### src/rtl/segmentacion_elastica.sv
// Elastic chain of STAGES pipeline slots with per-slot valid, stall, flush and bubble collapse.
// Latency: an accepted item reaches the output slot after STAGES cycles when nothing is stalled.
// Backpressure: ready ripples combinationally from OUT_READY back to IN_READY; empty or flushed slots absorb stalls.
module segmentacion_elastica #(
    parameter int WIDTH     = 32,
    parameter int STAGES    = 4,
    parameter int CNT_WIDTH = 16
) (
    input  logic                         CLK,
    input  logic                         RESET,
    input  logic                         IN_VALID,
    input  logic [WIDTH-1:0]             IN_DATA,
    output logic                         IN_READY,
    input  logic [STAGES-1:0]            STALL,
    input  logic [STAGES-1:0]            FLUSH,
    output logic                         OUT_VALID,
    output logic [WIDTH-1:0]             OUT_DATA,
    input  logic                         OUT_READY,
    output logic [STAGES-1:0]            VALID_VEC,
    output logic [STAGES*WIDTH-1:0]      STAGE_DATA,
    output logic [$clog2(STAGES+1)-1:0]  OCC,
    output logic [CNT_WIDTH-1:0]         IN_STALL_CNT,
    output logic [CNT_WIDTH-1:0]         DROP_CNT
);
    localparam int LAST  = STAGES - 1;
    localparam int OCC_W = $clog2(STAGES + 1);
    localparam int SUM_W = ((CNT_WIDTH > OCC_W) ? CNT_WIDTH : OCC_W) + 1;
    localparam logic [CNT_WIDTH-1:0] CNT_MAX = '1;

    logic [STAGES-1:0] valid_q;
    logic [WIDTH-1:0]  payload_q [STAGES];

    logic [STAGES-1:0] live, adv, acc, move, ins, valid_d;
    logic [OCC_W-1:0]  occ_c, drop_pop;
    logic [SUM_W-1:0]  stall_sum, drop_sum;
    logic [CNT_WIDTH-1:0] in_stall_cnt_q, drop_cnt_q;
    logic              in_stall_inc;

    // Ready walks from the output slot towards slot 0; a slot accepts when empty, leaving or being killed.
    always_comb begin : ready_chain
        logic rdy;
        rdy = OUT_READY;
        adv = '0;
        acc = '0;
        for (int k = LAST; k >= 0; k--) begin
            adv[k] = ~STALL[k] & rdy;
            acc[k] = ~valid_q[k] | adv[k] | FLUSH[k];
            rdy    = acc[k];
        end
    end

    assign live    = valid_q & ~FLUSH;
    assign move    = live & adv;
    assign ins     = {move[LAST-1:0], IN_VALID & acc[0]};
    assign valid_d = ~FLUSH & (ins | (valid_q & ~move));

    always_ff @(posedge CLK or negedge RESET) begin
        if (!RESET) begin
            valid_q <= '0;
        end else begin
            valid_q <= valid_d;
        end
    end

    // Payloads only move with a surviving item, so empty slots keep a stable stale value.
    always_ff @(posedge CLK or negedge RESET) begin
        if (!RESET) begin
            for (int k = 0; k < STAGES; k++) begin
                payload_q[k] <= '0;
            end
        end else begin
            if (ins[0] & ~FLUSH[0]) begin
                payload_q[0] <= IN_DATA;
            end
            for (int k = 1; k < STAGES; k++) begin
                if (ins[k] & ~FLUSH[k]) begin
                    payload_q[k] <= payload_q[k-1];
                end
            end
        end
    end

    always_comb begin
        occ_c    = '0;
        drop_pop = '0;
        for (int k = 0; k < STAGES; k++) begin
            occ_c    = occ_c + OCC_W'(valid_q[k]);
            drop_pop = drop_pop + OCC_W'(valid_q[k] & FLUSH[k]);
        end
    end

    assign in_stall_inc = IN_VALID & ~acc[0];
    assign stall_sum    = SUM_W'(in_stall_cnt_q) + SUM_W'(in_stall_inc);
    assign drop_sum     = SUM_W'(drop_cnt_q) + SUM_W'(drop_pop);

    // Counters clamp at all-ones instead of wrapping.
    always_ff @(posedge CLK or negedge RESET) begin
        if (!RESET) begin
            in_stall_cnt_q <= '0;
            drop_cnt_q     <= '0;
        end else begin
            if (stall_sum > SUM_W'(CNT_MAX)) begin
                in_stall_cnt_q <= CNT_MAX;
            end else begin
                in_stall_cnt_q <= stall_sum[CNT_WIDTH-1:0];
            end
            if (drop_sum > SUM_W'(CNT_MAX)) begin
                drop_cnt_q <= CNT_MAX;
            end else begin
                drop_cnt_q <= drop_sum[CNT_WIDTH-1:0];
            end
        end
    end

    for (genvar g = 0; g < STAGES; g++) begin : g_stage_data
        assign STAGE_DATA[g*WIDTH +: WIDTH] = payload_q[g];
    end

    assign IN_READY     = acc[0];
    assign OUT_VALID    = live[LAST];
    assign OUT_DATA     = payload_q[LAST];
    assign VALID_VEC    = valid_q;
    assign OCC          = occ_c;
    assign IN_STALL_CNT = in_stall_cnt_q;
    assign DROP_CNT     = drop_cnt_q;
endmodule

### config.mk
export PLATFORM = asap7
export DESIGN_NAME = segmentacion_elastica
export DESIGN_NICKNAME = d
export VERILOG_FILES = /design/src/rtl/segmentacion_elastica.sv
export SDC_FILE = /design/constraint.sdc
export NUM_CORES = 1
export LEC_CHECK = 0
export BUFFER_PORTS_ARGS = -buffer_cell BUFx2_ASAP7_75t_R
export CORE_MARGIN = 2.5
export CORE_UTILIZATION = 41
export CORNER = BC
export CTS_CLUSTER_DIAMETER = 10
export CTS_CLUSTER_SIZE = 12
export DETAILED_ROUTE_END_ITERATION = 16
export PLACE_DENSITY_LB_ADDON = 0.3
export SKIP_LAST_GASP = 1
export SYNTH_ARGS = -nofsm -noshare
export SYNTH_HDL_FRONTEND = slang
export SYNTH_SLANG_ARGS = --single-unit
### constraint.sdc
# times in ps, capacitances in fF
create_clock -name CLK -period 373 [get_ports CLK]
set_input_delay 18.65 -clock CLK [delete_from_list [all_inputs] [get_ports CLK]]
set_output_delay 18.65 -clock CLK [all_outputs]
set_load 0.5 [all_outputs]
Yosys cells after proc, flatten, opt, wreduce, memory -nomap -nowiden
Index checks and enable logic that the tools add are counted.
{ "totals": {"ff_bits": 164, "inputBits": 44, "output_inout_bits": 201, "word_cells": 61} }
{ "classes": {"addsub": 8, "order_cmp": 2, "muxes": 2, "n_bitwise": 42} }
{ "ops": {"columns": ["cell", "count"], "rows": [
  ["$gt 17x16->1 const B", 2],
  ["$mux 16", 2],
  ["$add 16x1->17", 1],
  ["$add 16x3->17", 1],
  ["$and 4x4->4", 4],
  ["$and 1x1->1", 14],
  ["$not 1->1", 13],
  ["$not 4->4", 2],
  ["$or 1x1->1", 8],
  ["$add 2x1->3", 2],
  ["$add 3x1->3", 2],
  ["$add 1x1->2", 2],
  ["$or 4x4->4", 1]
]} }

Longest topological paths before layout
{ "depth": {"depth_word": 18, "ltp_mapped": 13, "ltp_nobuf": 13} }

Worst setup path after synthesis
OpenSTA, ideal clock, no wires.
{ "synth_timing": {"path_type": "register to register", "start": "register valid_q[2] (netlist: VALID_VEC[2])", "end": "register drop_cnt_q[2] (netlist: DROP_CNT[2])", "setup_ps": 14.6, "t_arrival_ps": 338.2, "required_ps": 358.4, "setup_slack_ps": 20.2, "stages_incl_launch_ff": 14, "path_buffers": 0, "synth_period_minus_slack_ps": 352.8, "path_cell_list": "DFFASRHQNx1 INVx1 NAND2x1 FAx1 INVx1 FAx1 INVx1 FAx1 INVx1 OR4x1 OR5x1 OR3x1 NOR2x2 OR2x2"} }
{ "synth_between": {"elab_chain_cells": 6} }
{ "synth_rtl": {"columns": ["element", "line", "text"], "rows": [
  ["start, declared", "30", "logic [STAGES-1:0] valid_q;"],
  ["start signal, assigned", "61", "valid_q <= valid_d;"],
  ["$and 1x1->1 *", "88", "drop_pop = drop_pop + OCC_W'(valid_q[k] & FLUSH[k]);"],
  ["$add 2x1->3 *", "88", null],
  ["$add 3x1->3 *", "88", null],
  ["$add 16x3->17 *", "94", "assign drop_sum = SUM_W'(drop_cnt_q) + SUM_W'(drop_pop);"],
  ["$gt 17x16->1", "107", "if (drop_sum > SUM_W'(CNT_MAX)) begin"],
  ["$mux 16 *", "107", null],
  ["end signal, assigned", "110", "drop_cnt_q <= drop_sum[CNT_WIDTH-1:0];"],
  ["end, declared", "36", "logic [CNT_WIDTH-1:0] in_stall_cnt_q, drop_cnt_q;"]
]} }
Every way passes the cells marked *; elsewhere a longest branch is shown, timed or not.
A chain may end at the register's enable or synchronous reset.

Worst setup path in the final report
Ends and elaborated chain as after synthesis.

==> impl_metrics.csv <==
group,metric,value,unit
drt,wl_per_cell,2.120,um
min_path,min_path_type,"input pin to flop",
clock_tree,clk_path_buf_depth,2,
pwr,p_clk_share,25.9,%
final_layout,nets,1340,
drt,routed_wl,3.019,mm
final_layout,regArea,62.17,um2
setup_path,cp_cell_sequence,"INVx1 -> NAND2x1 -> FAx1 -> INVx1 -> FAx1 -> INVx1 -> FAx1 -> INVx1 -> OR4x1 -> OR5x1 -> OR3x2 -> NOR2x2 -> OR2x2",
sta,holdWs,3.342,ps
sta,fin_worst_skew,4.769,ps
sta,tightest_slew,176.2,ps
sta,tns,0,ps
clock_tree,cts_tree,"done",
grt,grt_max_degree,65,
sta,fmax,2831,MHz
clock_tree,clk_latency,63,ps
yosys,yosysSeqAreaShare,54.65,%
drt,wl_m2,1.113,mm
yosys,synth_cells,801,
setup_path,crit_family,"simple AND/OR/NAND/NOR gates",
setup_path,worst-path-buf-inv,4,
final_layout,post-route-util,57.03,%
final_layout,diodes,0,
placement,place.gp.congestion,0.5278,
setup_path,crit_fanout,10,
die,dieArea,469.0,um2
pwr,ir_drop,5.201,mV
grt,grt_pass1_wl,4.499,mm
setup_path,crit_required,422,ps
drt,dr_wl_m3,1.375,mm
drt,ant_nets,0,
die,start_util,42.36,%
drt,drt-pass1-iter-count,4,
die,coreArea,268.6,um2
yosys,synthDistinctLibCells,32,
pwr,power.total,2.202,mW
pwr,leakagePower,80.07,nW
drt,vias,8552,
die,die_w,21.66,um
pwr,seq_power_share,41.3,%
pwr,internal_power,1.487,mW
yosys,synth_area,113.8,um2
yosys,yosys_register_bits,164,
die,placementRows,60,
sta,slew_violations,0,
pwr,p_sw_share,32.47,%
grt,track_usage,7.672,%
drt,wl_m4,366,um
die,fp.dieH,21.66,um
sta,grt_setup_unrepaired,"no",
final_layout,multi_input_area,38.83,um2
status,outcome,"complete, no violations",
setup_path,timing.setup.critical_path_class,"flop to flop",
pwr,power_density,14380,nW/um2
die,num_io_pins,245,
final_layout,n_fill_cell,1465,
sta,period_needed,353.2,ps
placement,place.port_buffers,244,
placement,postPlaceCellArea,138.3,um2
pwr,switchingPower,0.7149,mW
sta,setup_viol_count_final,0,
grt,overflow,0,
yosys,yosysWarnings,1,
clock_tree,path_clk_slew,14,ps
sta,finalHoldViolations,0,
final_layout,syn2layout_area_growth,34.65,%
pwr,power_frac_comb,32.8,%
grt,grt_pass1_vias,7743,
yosys,postSynthAreaPerCell,0.1420,um2
final_layout,design_area,153.2,um2
drt,drc,0,
sta,max_slew_margin,44.93,%
setup_path,cpMaxStageDelayCell,"DFFASRHQNx1",
clock_tree,numCtsBuffers,17,
placement,detailed_place_hpwl,2.311,mm
clock_tree,h-tree-depth,4,
setup_path,max_stage_delay,44,ps
final_layout,drive_gt1_share,45.09,%
clock_tree,cts.sinks,164,
drt,drt-initial-drc-count,304,
sta,fin_crit_sh,94.69,%
min_path,hold_path_startpoint,"IN_VALID",
setup_path,endpoint_kind,"flop",
setup_path,crit_top_cell,"INVx1",
clock_tree,cts_root_buffer,"BUFx4",
setup_path,arrival,402,ps
setup_path,cp-start-kind,"flop",
setup_path,r2r-start,"VALID_VEC[2]",
drt,vias_per_cell,6.006,
job,maxCapViolations,0,
setup_path,cp-startpoint,"VALID_VEC[2]",
worst paths after layout:
| path | endpoint | slack [ps] | cells past startpoint |
|---|---|---|---|
| worst max-delay path | DROP_CNT[2] | 20 | 13 |
| worst min-delay path | VALID_VEC[0] | 3 | 5 |
| worst max register to register | DROP_CNT[2] | 20 | 13 |
| worst min register to register | DROP_CNT[15] | 44 | 1 |
| max in group asynchronous | OUT_DATA[7] | 292 | 5 |
| min in group asynchronous | STAGE_DATA[52] | 10 | 5 |
power groups by stage:
stage / logic (mW) / registers [mW] / clock network (mW)
2_1_floorplan: 0.436 / 0.909 / 0
3_3_place_gp: 0.686 / 0.922 / 0
3_5_place_dp: 0.693 / 0.922 / 0
4_1_cts: 0.732 / 0.910 / 0.578
5_1_grt: 0.770 / 0.919 / 0.597
6_report: 0.722 / 0.910 / 0.570
area by class of cell:
class / instances / share of cell area [%]
clock inverter: 14 / 1.713
timing repair buffer: 377 / 18.21
multi-input combinational: 395 / 25.35
inverter: 173 / 4.969
clock buffer: 17 / 2.199
tie: 164 / 4.683
tap: 120 / 2.285
sequential: 164 / 40.59
stage by stage:
stage                     std cells  worst slack (ps)
after global placement         1272             17.62
after global routing           1424             5.242
final                          1424             19.82
after floorplan                 964             20.17
after CTS                      1420             8.231
after detailed placement       1272             13.18
per-layer routing:
metal / global-route usage, % / up-vias / share of wire (%)
M1: - / 3260 / -
M2: 16.76 / 4620 / 37
M3: 14.39 / 518 / 46
M4: 4.176 / 154 / 12
M5: 2.491 / 0 / 5.4
M6: 0 / 0 / 0
M7: 0 / - / 0
state kept, by name, summed over array words and instances, names as in the netlist:
signal / count
STAGE_DATA: 96
OUT_DATA: 32
DROP_CNT: 16
IN_STALL_CNT: 16
VALID_VEC: 4
cells in the final DEF (no fill, tap or decap), drive strengths merged:
cell / synthesis / final
INV: 173 / 181
AOI211: 1 / 1
NAND2: 80 / 80
OR2: 22 / 22
TIEHI: 1 / 164
AND2: 3 / 3
CKINVDC: 0 / 6
NOR2: 15 / 15
OR4: 8 / 8
OAI22: 1 / 1
AO21: 15 / 15
BUF: 68 / 394
OR3: 81 / 81
AOI21: 2 / 2
AND4: 2 / 2
AND3: 2 / 2
OA21: 135 / 135
FA: 4 / 4
OAI21: 9 / 9
NOR3: 1 / 1
OR5: 4 / 4
XNOR2: 10 / 10
DFFASRHQN: 164 / 164
worst reg2reg max path, stage delays in order, from the launching register on:
cell	delay [ps]
DFFASRHQNx1	44
INVx1	16
NAND2x1	14
FAx1	29
INVx1	15
FAx1	20
INVx1	13
FAx1	26
INVx1	13
OR4x1	32
OR5x1	40
OR3x2	36
NOR2x2	18
OR2x2	22
kinds of logic (layout without fill, tap and decap cells):
family,Yosys count,count (layout),synth area share (%)
xor+xnor,10,10,1.423
other cells,1,164,0.03845
simple gates,218,218,17.26
buf+inv,241,581,11.22
flops,164,164,54.65
fa+ha+maj,4,4,0.7178
compound gates,163,163,14.69
what timing repair did:
action,4_1_cts,5_1_grt
hold endpoints to repair,87,5
hold buffers,117,1
gates resized for setup,0,1
setup buffers,0,3
endpoints found under the setup margin,0,10
synthesized netlist by cell type:
master	n	share of area, %
INVx4	1	0.077
DFFASRHQNx1	164	55
AND3x1	2	0.15
OA21x2	135	12
AND2x2	2	0.15
OR3x2	2	0.18
OR4x2	1	0.10
AOI211x1	1	0.15
INVx1	172	6.6
TIEHIx1	1	0.038
OR2x2	22	1.7
AO21x2	1	0.090
AND2x4	1	0.13
NOR3x1	1	0.14
FAx1	4	0.72
BUFx3	8	0.62
OR4x1	7	0.63
BUFx6f	1	0.13
XNOR2x2	9	1.3
AOI21x1	2	0.21
NOR2x2	2	0.26
OAI22x1	1	0.13
AO21x1	14	1.1
XNOR2x1	1	0.15
OAI21x1	9	0.92
OR5x1	4	0.41
NAND2x1	80	6.2
BUFx2	59	3.8
AND4x2	1	0.10
OR3x1	79	6.1
NOR2x1	13	1.0
AND4x1	1	0.090
(Power assumes the default switching activity.)
